[config.mk]
export PLATFORM = ihp-sg13g2
export DESIGN_NAME = discrete_mapper
export DESIGN_NICKNAME = d
export VERILOG_FILES = /design/src/rtl/discrete_mapper.sv
export SDC_FILE = /design/constraint.sdc
export NUM_CORES = 1
export LEC_CHECK = 0
export ABC_CLOCK_PERIOD_IN_PS = 3000
export BUFFER_PORTS_ARGS = -buffer_cell sg13g2_buf_2
export CAP_MARGIN = 40
export CORE_UTILIZATION = 52
export CTS_CLUSTER_DIAMETER = 40
export CTS_CLUSTER_SIZE = 8
export DETAILED_ROUTE_END_ITERATION = 10
export GPL_ROUTABILITY_DRIVEN = 0
export PLACE_DENSITY = 0.87
export RECOVER_POWER = 50
export SYNTH_ARGS = -nofsm -noshare
export SYNTH_HDL_FRONTEND = slang
export SYNTH_SLANG_ARGS = --single-unit
[constraint.sdc]
create_clock -name m2 -period 3 [get_ports m2]
set_input_delay 0.15 -clock m2 [delete_from_list [all_inputs] [get_ports m2]]
set_output_delay 0.15 -clock m2 [all_outputs]
set_load 0.03 [all_outputs]
[src/rtl/discrete_mapper.sv]
`default_nettype none
// ============================================================================
// Module   : discrete_mapper
// Brief    : Discrete-logic NES mapper (AxROM/UxROM/CNROM/GxROM by MODE) with
//            RMW double-store filter and LED stretcher. Define BUS_CONFLICT_EN
//            to AND written data with the flash byte at the write address.
// Revision : 1.0
// ============================================================================
module discrete_mapper #(
  parameter int MODE     = 0,
  parameter int PRG_AW   = 19,
  parameter int CHR_AW   = 17,
  parameter int MIRROR   = 1,
  parameter int LED_HOLD = 4095
) (
  input  logic                m2,
  input  logic                reset,
  input  logic                romsel,
  input  logic                cpu_rw_in,
  input  logic [14:0]         cpu_addr_in,
  input  logic [7:0]          cpu_data_in,
  input  logic [7:0]          prg_rom_data,
  output logic [PRG_AW-13:0]  cpu_addr_out,
  output logic                cpu_rd_out,
  output logic                cpu_wr_out,
  output logic                cpu_flash_ce,
  input  logic                ppu_rd_in,
  input  logic                ppu_wr_in,
  input  logic [3:0]          ppu_addr_in,
  output logic                ppu_rd_out,
  output logic                ppu_wr_out,
  output logic [CHR_AW-11:0]  ppu_addr_out,
  output logic                ppu_flash_ce,
  output logic                ppu_sram_ce,
  output logic                ppu_ciram_a10,
  output logic                ppu_ciram_ce,
  output logic                led
);

  localparam int          c_prg_ow   = PRG_AW - 12;
  localparam int          c_chr_ow   = CHR_AW - 10;
  localparam logic [15:0] c_led_hold = 16'(LED_HOLD);

  if (MODE < 0 || MODE > 3) begin : g_bad_mode
    $error("discrete_mapper: MODE must be 0..3");
  end
  if (PRG_AW < 15 || PRG_AW > 22) begin : g_bad_prg_aw
    $error("discrete_mapper: PRG_AW must be 15..22");
  end
  if (CHR_AW < 13 || CHR_AW > 20) begin : g_bad_chr_aw
    $error("discrete_mapper: CHR_AW must be 13..20");
  end
  if (LED_HOLD < 1 || LED_HOLD > 65535) begin : g_bad_led_hold
    $error("discrete_mapper: LED_HOLD must be 1..65535");
  end

  logic        w_strobe;
  logic        w_accept;
  logic [7:0]  w_wr_data;
  logic [7:0]  r_bank;
  logic        r_prev_wr;
  logic [15:0] r_led_cnt;
  logic [31:0] w_prg_full;
  logic [31:0] w_chr_full;
  logic        w_a13;

  assign w_strobe = ~romsel & ~cpu_rw_in;
  // Only the first store of a back-to-back pair lands (6502 RMW dummy write).
  assign w_accept = w_strobe & ~r_prev_wr;
  assign w_a13    = ppu_addr_in[3];

`ifdef BUS_CONFLICT_EN
  assign w_wr_data = cpu_data_in & prg_rom_data;
`else
  assign w_wr_data = cpu_data_in;
  logic w_unused_prg_data;
  assign w_unused_prg_data = &{1'b0, prg_rom_data};
`endif

  always_ff @(posedge m2) begin
    if (reset) begin
      r_bank    <= 8'd0;
      r_prev_wr <= 1'b0;
      r_led_cnt <= 16'd0;
    end else begin
      r_prev_wr <= w_strobe;
      if (w_accept) begin
        r_bank    <= w_wr_data;
        r_led_cnt <= c_led_hold;
      end else if (r_led_cnt != 16'd0) begin
        r_led_cnt <= r_led_cnt - 16'd1;
      end
    end
  end

  // Full-width bank/address concatenations, truncated to the configured size.
  always_comb begin
    w_prg_full = 32'd0;
    case (MODE)
      0:       w_prg_full = {21'd0, r_bank, cpu_addr_in[14:12]};
      1:       w_prg_full = cpu_addr_in[14] ? 32'hFFFF_FFFF
                                            : {22'd0, r_bank, cpu_addr_in[13:12]};
      2:       w_prg_full = {29'd0, cpu_addr_in[14:12]};
      3:       w_prg_full = {27'd0, r_bank[5:4], cpu_addr_in[14:12]};
      default: w_prg_full = 32'd0;
    endcase
  end

  always_comb begin
    w_chr_full   = {29'd0, ppu_addr_in[2:0]};
    ppu_flash_ce = 1'b1;
    ppu_sram_ce  = w_a13;
    case (MODE)
      2: begin
        w_chr_full   = {21'd0, r_bank, ppu_addr_in[2:0]};
        ppu_flash_ce = w_a13;
        ppu_sram_ce  = 1'b1;
      end
      3: begin
        w_chr_full   = {27'd0, r_bank[1:0], ppu_addr_in[2:0]};
        ppu_flash_ce = w_a13;
        ppu_sram_ce  = 1'b1;
      end
      default: begin
        w_chr_full   = {29'd0, ppu_addr_in[2:0]};
        ppu_flash_ce = 1'b1;
        ppu_sram_ce  = w_a13;
      end
    endcase
  end

  always_comb begin
    ppu_ciram_a10 = 1'b0;
    if (MODE == 0) begin
      ppu_ciram_a10 = r_bank[4];
    end else if (MIRROR == 0) begin
      ppu_ciram_a10 = ppu_addr_in[1];
    end else begin
      ppu_ciram_a10 = ppu_addr_in[0];
    end
  end

  assign cpu_addr_out = w_prg_full[c_prg_ow-1:0];
  assign ppu_addr_out = w_chr_full[c_chr_ow-1:0];
  assign cpu_rd_out   = ~cpu_rw_in;
  assign cpu_wr_out   = 1'b1;
  assign cpu_flash_ce = romsel;
  assign ppu_rd_out   = ppu_rd_in;
  assign ppu_wr_out   = ppu_wr_in;
  assign ppu_ciram_ce = ~w_a13;
  assign led          = (r_led_cnt != 16'd0) | ~romsel;

  logic w_unused_bits;
  assign w_unused_bits = &{1'b0, cpu_addr_in[11:0], w_prg_full, w_chr_full};

endmodule
`default_nettype wire

Yosys cells after proc, flatten, opt, wreduce, memory -nomap -nowiden
Cells that the tools add are included.
- add/subtract/negate cells: 1
- muxes and demuxes: 2
- bitwise operators: 7
- reductions and logical operators: 3
- operators with widths (operator ; number):
    two-way mux 12 bit ; 2
    nonzero test 16 bit ; 1
    subtractor 16 x 1 -> 16 bit, second input constant ; 1
    NOT 1 bit ; 4
    AND 1 bit ; 2
    nonzero test 2 bit ; 1
    OR reduction 2 bit ; 1
    bitwise OR 1 bit ; 1
- register bits after elaboration: 22
- input bits: 41
- output and inout bits: 24
- logic and storage cells: 17

Depth between registers and ports, before layout
Gate-level depths: netlist (run 1).
- word-level depth: 4
- gate-level depth with buffers: 5
- mapped depth without buffers: 4

Worst setup path before layout (run 1)
OpenSTA, ideal clock, no wires.
- path kind: register to output
- start point: register r_led_cnt[0]
- end point: output led
- arrival: 1124 ps
- required time: 2850 ps
- path slack: 1726 ps
- stages on the path, launching flop included: 5
- buffers on the path: 0
- cell sequence: dfrbpq_1 -> nor4_2 -> nand3_1 -> nor3_2 -> nand2_1
- longest elaborated chain between the ends: 2
- RTL lines (item ; RTL line ; source):
    start, declared ; 62 ; logic [15:0] r_led_cnt;
    start signal, assigned ; 89 ; r_led_cnt <= c_led_hold;
    start signal, assigned ; 91 ; r_led_cnt <= r_led_cnt - 16'd1;
    nonzero test 16 bit ; 151 ; assign led = (r_led_cnt != 16'd0) | ~romsel;
    bitwise OR 1 bit ; 151 ;
    end, declared ; 37 ; output logic led
Every way passes these cells.

Worst setup path in the final report (run 1)
Ends and elaborated chain as after synthesis.

==> impl_metrics.ini, run 1 <==
[run_status]
status = complete, no violations

[power_and_ir_drop]
power_density_mw_per_mm2 = 276.4
p_clk_frac = 0.139
power_switching_mw = 0.1742
seqPwrFrac = 0.666
p_int_mw = 0.5273
ir_drop_v = 0.001295
p_comb_frac = 0.195
switching_share = 0.2483
leakagePower_nw = 110.0

[route]
firstDrtPassIters = 4
detail-route-antenna-nets = 0
vias = 1037
dr_wl_metal4_um = 115
initialDrtViolationCount = 80
drc = 0
wl_per_cell_um = 21.49
wl_metal3_um = 1863
routed_wl_um = 3954
viasPerCell = 5.636
routed.top_layer = Metal4
wl_metal2_um = 1976

[critical_path]
worstPathCellList = nor4_2 > nand3_1 > nor3_2 > buf_1 > nand2_1 > buf_2
cp.arrival_ns = 1.59
r2r_setup_slack_ns = 1.55
crit_path_max_incr_delay_ns = 0.33
reg2reg_from = r_led_cnt[0]
cp-start-kind = register
worstSetupPathType = reg -> out
end_kind = output port
worst_r2r_endpoint = r_led_cnt[2]
r2r_cells = 5
critPathSlowestCell = nor4_2
required_ns = 2.85
cp_max_fo = 7

[placement]
place_ws_ns = 1.532
portBuffers = 19
dp_hpwl_um = 3081

[yosys]
syn_area_mm2 = 0.002264
synth_area_per_cell_um2 = 15.30
ys.flop_type = dfrbpq_1
synth-seq-cells = 22
ys_warn_count = 1
ys_types = 29
synth_cells = 148
yosysSeqAreaShare = 0.4760

[sta]
slew_headroom = 0.8438
rsz0062_at_grt = no
min_period_over_period = 0.5798
finalHoldViolations = 0
fmax_ghz = 0.5749
period_needed_ns = 1.740
worst_slew_pin_slew_ns = 0.3915
setup_violations = 0
drv_fanout = 0
slew_violations = 0
tns_ns = 0
worst_slack_ns = 1.260
fin_skew_ns = 0.009178

[floorplan]
io_pins = 65
rows = 17
dieArea_mm2 = 0.01020
core_mm2 = 0.004195
chipHeight_um = 101.0
fp.dieW_um = 101.0
tap_cells = 0
initial_utilization = 0.5398

[cts]
clock_latency_ns = 0.20
htreeDepth = 2
clock_path_buffers = 2
cts_tree = done
clk_pin_slew_worst_paths_ns = 0.07
clockRootBuffer = buf_2
post-cts-setup-buffers = 0
hold_buffers = 0
ctsResizeCount = 0
cts_buffers = 5
clock-sinks = 22

[job]
cap_violations = 0

[worst_hold_path]
whs_path_depth = 2
hold_end = r_prev_wr
hp-class = in -> reg
min_from = cpu_rw_in

[global_routing]
grt_max_degree = 9
antenna_found_initial = 0
grt.overflow.total = 0
grt_pass1_wl_um = 6249
grt_pass1_vias = 1030
grt_use_total = 0.05607

[final_layout]
utilization = 0.6051
antennaDiodeCount = 0
final_layout_size_suffix_gt1_frac = 0.1087
area_growth_pct = 12.10
nNetsFinal = 225
metal layers:
metal / GRT usage / vias up
Metal5: 0 / -
Metal4: 0.001890 / 0
Metal3: 0.08469 / 16
Metal2: 0.1465 / 457
Metal1: - / 564
cells in the final DEF (no fill, tap or decap), drive strengths merged, types with 3 or more instances in the layout:
cell type / Yosys / final
nor4: 8 / 8
tiehi: 1 / 24
dfrbpq: 22 / 22
a21oi: 14 / 14
nor2: 6 / 6
nand2: 14 / 14
buf: 23 / 31
nand2b: 5 / 5
or4: 3 / 3
or3: 3 / 3
nor3: 13 / 13
a221oi: 5 / 5
tielo: 1 / 4
inv: 7 / 9
nand3: 3 / 3
o21ai: 9 / 9
sequential cells by signal (all words and copies together), names as in the netlist:
register   cells
r_led_cnt     16
r_bank         5
r_prev_wr      1
power groups by stage:
| stage | sequential [mW] | combinational, mW | clock [mW] |
|---|---|---|---|
| finish | 0.467 | 0.137 | 0.0977 |
| global route | 0.470 | 0.151 | 0.111 |
| floorplan | 0.466 | 0.120 | 0 |
| detailed placement | 0.474 | 0.134 | 0 |
| CTS | 0.467 | 0.135 | 0.101 |
| global placement | 0.472 | 0.130 | 0 |
worst max-delay path by stage:
stage,startpoint,end,depth (start not counted)
after floorplan,r_led_cnt[0],led,4
after global placement,r_led_cnt[0],led,6
after detailed placement,r_led_cnt[0],led,6
after CTS,r_led_cnt[0],led,6
after global routing,r_led_cnt[0],led,6
final,r_led_cnt[0],led,6
kinds of logic (layout without fill, tap and decap cells):
group / after synthesis / after routing / share of synthesized area
xor+xnor: 2 / 2 / 0.01282
buf+inv: 30 / 40 / 0.09455
flops: 22 / 22 / 0.4760
other cells: 2 / 28 / 0.006410
simple gates: 62 / 62 / 0.2748
compound gates: 30 / 30 / 0.1354
critical path: cells and delay by family (launching register included):
kind	cells	cell delay, ns
flip-flops	1	0.25
buffers and inverters	2	0.32
AND/OR/NAND/NOR	4	0.83
stage by stage:
step                      area [um2]  total power, mW  hold WS [ns]  std cells
after detailed placement        2500           0.6087        0.2927        177
after global placement          2500           0.6021        0.2866        177
after global routing            2538           0.7322       0.06956        184
final                           2538           0.7016       0.08827        184
after CTS                       2556           0.7027       0.08253        184
after floorplan                 2453           0.5862        0.2079        174
cell usage after synthesis, types with 2 or more instances:
cell	instances	area share
inv_1	7	0.017
a21oi_1	14	0.056
nor2_1	6	0.019
and2_1	2	0.0080
nand3_1	3	0.012
nand2b_1	5	0.020
dfrbpq_1	22	0.48
a221oi_1	5	0.032
or3_1	3	0.017
xnor2_1	2	0.013
a21o_1	2	0.011
buf_1	21	0.067
nor3_1	12	0.048
nor4_2	3	0.029
nor4_1	5	0.024
nand2_1	14	0.045
or4_1	2	0.013
o21ai_1	9	0.036
layout make-up:
type	instances	area (um2)
Clock buffer	5	45.36
Clock inverter	2	10.89
Fill cell	241	1657
Inverter	7	38.10
Multi-Input combinational cell	94	958.0
Sequential cell	22	1078
Tie cell	28	203.2
Timing Repair Buffer	26	205.0
(Power assumes the default switching activity.)
==> run 2: changes to the inputs <==
--- a/config.mk
+++ b/config.mk
@@ -5,15 +5,16 @@
 export SDC_FILE = /design/constraint.sdc
 export NUM_CORES = 1
 export LEC_CHECK = 0
-export ABC_CLOCK_PERIOD_IN_PS = 3000
+export ABC_CLOCK_PERIOD_IN_PS = 1400
 export BUFFER_PORTS_ARGS = -buffer_cell sg13g2_buf_2
 export CAP_MARGIN = 40
-export CORE_UTILIZATION = 52
+export CORE_ASPECT_RATIO = 1.2
+export CORE_UTILIZATION = 43
 export CTS_CLUSTER_DIAMETER = 40
 export CTS_CLUSTER_SIZE = 8
 export DETAILED_ROUTE_END_ITERATION = 10
 export GPL_ROUTABILITY_DRIVEN = 0
-export PLACE_DENSITY = 0.87
+export PLACE_DENSITY = 0.77
 export RECOVER_POWER = 50
 export SYNTH_ARGS = -nofsm -noshare
 export SYNTH_HDL_FRONTEND = slang
==> constraint.sdc (replaced) <==
create_clock -name m2 -period 1.4 [get_ports m2]
set_input_delay 0.07 -clock m2 [delete_from_list [all_inputs] [get_ports m2]]
set_output_delay 0.07 -clock m2 [all_outputs]
set_load 0.03 [all_outputs]
==> run 2 against run 1 <==
Compared with the run above:
- global-route usage shrank 0.17 points
- clock power grew to 2.7 times the previous value
- first-iteration DRC count grew 89%
- register-to-register slack lost 1.4 ns
- critical path depth is the same
- worst setup slack lost 1.2 ns
==> impl_metrics.ini, run 2 (synthesis results as in run 1) <==
[floorplan]
tap_cells = 0
io_pins = 65
rows = 20
core_mm2 = 0.004971
dieArea_mm2 = 0.01159
initial_utilization = 0.4555
fp.dieW_um = 101.2
chipHeight_um = 114.5

[route]
vias = 1134
routed_wl_um = 4181
detail-route-antenna-nets = 0
wl_metal3_um = 1745
drc = 0
viasPerCell = 5.906
initialDrtViolationCount = 151
wl_metal2_um = 2247
wl_per_cell_um = 21.78
dr_wl_metal4_um = 188
firstDrtPassIters = 4

[final_layout]
antennaDiodeCount = 0
reg_top3 = r_led_cnt: 16 flops, r_bank: 5 flops, r_prev_wr: 1 flops
fillerInstances = 298
nNetsFinal = 233
utilization = 0.5314
final_layout_size_suffix_gt1_frac = 0.1250
area_growth_pct = 16.67
top_register = r_led_cnt
largest_register_ffs = 16
layout_commonest_cell = tiehi
mostFrequentLayoutCells = 24 x tiehi, 23 x buf_1, 21 x dfrbpq_1

[sta]
fmax_ghz = 0.7645
min_period_over_period = 0.9343
worst_slew_pin_slew_ns = 0.4721
slew_violations = 0
drv_fanout = 0
slew_headroom = 0.8117
setup_violations = 0
finalHoldViolations = 0
period_needed_ns = 1.308
tns_ns = 0
rsz0062_at_grt = no
fin_skew_ns = 0.002433

[power_and_ir_drop]
power_density_mw_per_mm2 = 603.2
leakagePower_nw = 153.3
ir_drop_v = 0.005406

[placement]
dp_hpwl_um = 3237
portBuffers = 19

[cts]
clock_latency_ns = 0.19
cts_buffers = 5
cts_tree = done
clk_pin_slew_worst_paths_ns = 0.04
clock_path_buffers = 2
clock-sinks = 22
htreeDepth = 2
hold_buffers = 0
clockRootBuffer = buf_4

[critical_path]
cp_max_fo = 7
r2r_setup_slack_ns = 0.17
reg2reg_from = r_led_cnt[0]
cp-startpoint = r_led_cnt[5]
end_kind = output port
worstSetupPathType = reg -> out
worst_r2r_endpoint = r_led_cnt[10]
required_ns = 1.33
r2r_cells = 4
crit_path_end = led
cp.arrival_ns = 1.24
cp-start-kind = register

[worst_hold_path]
hp-class = in -> reg
whs_path_depth = 2

[global_routing]
grt_pass1_wl_um = 6868
grt_pass1_vias = 1164
grt_use_total = 0.05440
grt_max_degree = 9
antenna_found_initial = 0
grt.overflow.total = 0

[run_status]
status = complete, no violations

[job]
cap_violations = 0
==> run 2: changes by cell type in the layout (fill, tap and decap cells not counted), sizes merged <==
cell  change
buf       +8
==> run 2: stage by stage <==
step | power (mW) | setup WS [ns] | hold slack (ns) | area [um2] | cells
global route | 1.672 | 0.01430 | 0.01766 | 2642 | 192
detailed placement | 1.316 | 0.1561 | 0.1401 | 2526 | 180
CTS | 1.587 | 0.0006412 | 0.01949 | 2616 | 188
floorplan | 1.256 | 0.2058 | 0.1279 | 2453 | 174
finish | 1.594 | 0.09196 | 0.02543 | 2642 | 192
global placement | 1.301 | 0.1819 | 0.1401 | 2526 | 180
==> run 2: cell type report <==
cell class                 count  area (um2)  area share
sequential                    22        1080      0.4087
multi-input combinational     94       965.3      0.3654
timing repair buffer          34       272.2      0.1030
tie                           28       203.2     0.07692
clock buffer                   5       72.58     0.02747
inverter                       7       38.10     0.01442
clock inverter                 2       10.89    0.004121
==> run 2: worst min-delay path by stage <==
stage                       to  slack, ns            start
3_3_place_gp   cpu_addr_out[0]       0.14  cpu_addr_in[12]
5_1_grt              r_prev_wr       0.02        cpu_rw_in
4_1_cts              r_prev_wr       0.02        cpu_rw_in
2_1_floorplan        r_prev_wr       0.13        cpu_rw_in
6_report             r_prev_wr       0.03        cpu_rw_in
3_5_place_dp   cpu_addr_out[0]       0.14  cpu_addr_in[12]
==> run 2: timing repair <==
action | in CTS | in global routing
pin swaps | 1 | 3
gates resized for setup | 0 | 3
setup buffers | 1 | 4
hold endpoints to repair | 0 | 0
endpoints found under the setup margin | 1 | 1
==> run 2: metal layers <==
layer   part of all wire  up-vias  GRT usage
Metal1                 -      585          -
Metal2              0.54      502     0.1536
Metal3              0.42       47    0.07603
Metal4             0.045        0   0.001786
Metal5                 0        -          0
==> run 2: power breakdown <==
group	switching, mW	internal (mW)
logic	0.189	0.129
registers	0.0623	0.948
clock network	0.130	0.136
total	0.381	1.21
==> run 2: worst max-delay path: stages, from the launching register on <==
cell and delay, ns:
dfrbpq_1 0.23, nor4_2 0.22, nand3_1 0.16, nor3_2 0.13
buf_4 0.15, nand2_1 0.06, buf_2 0.11
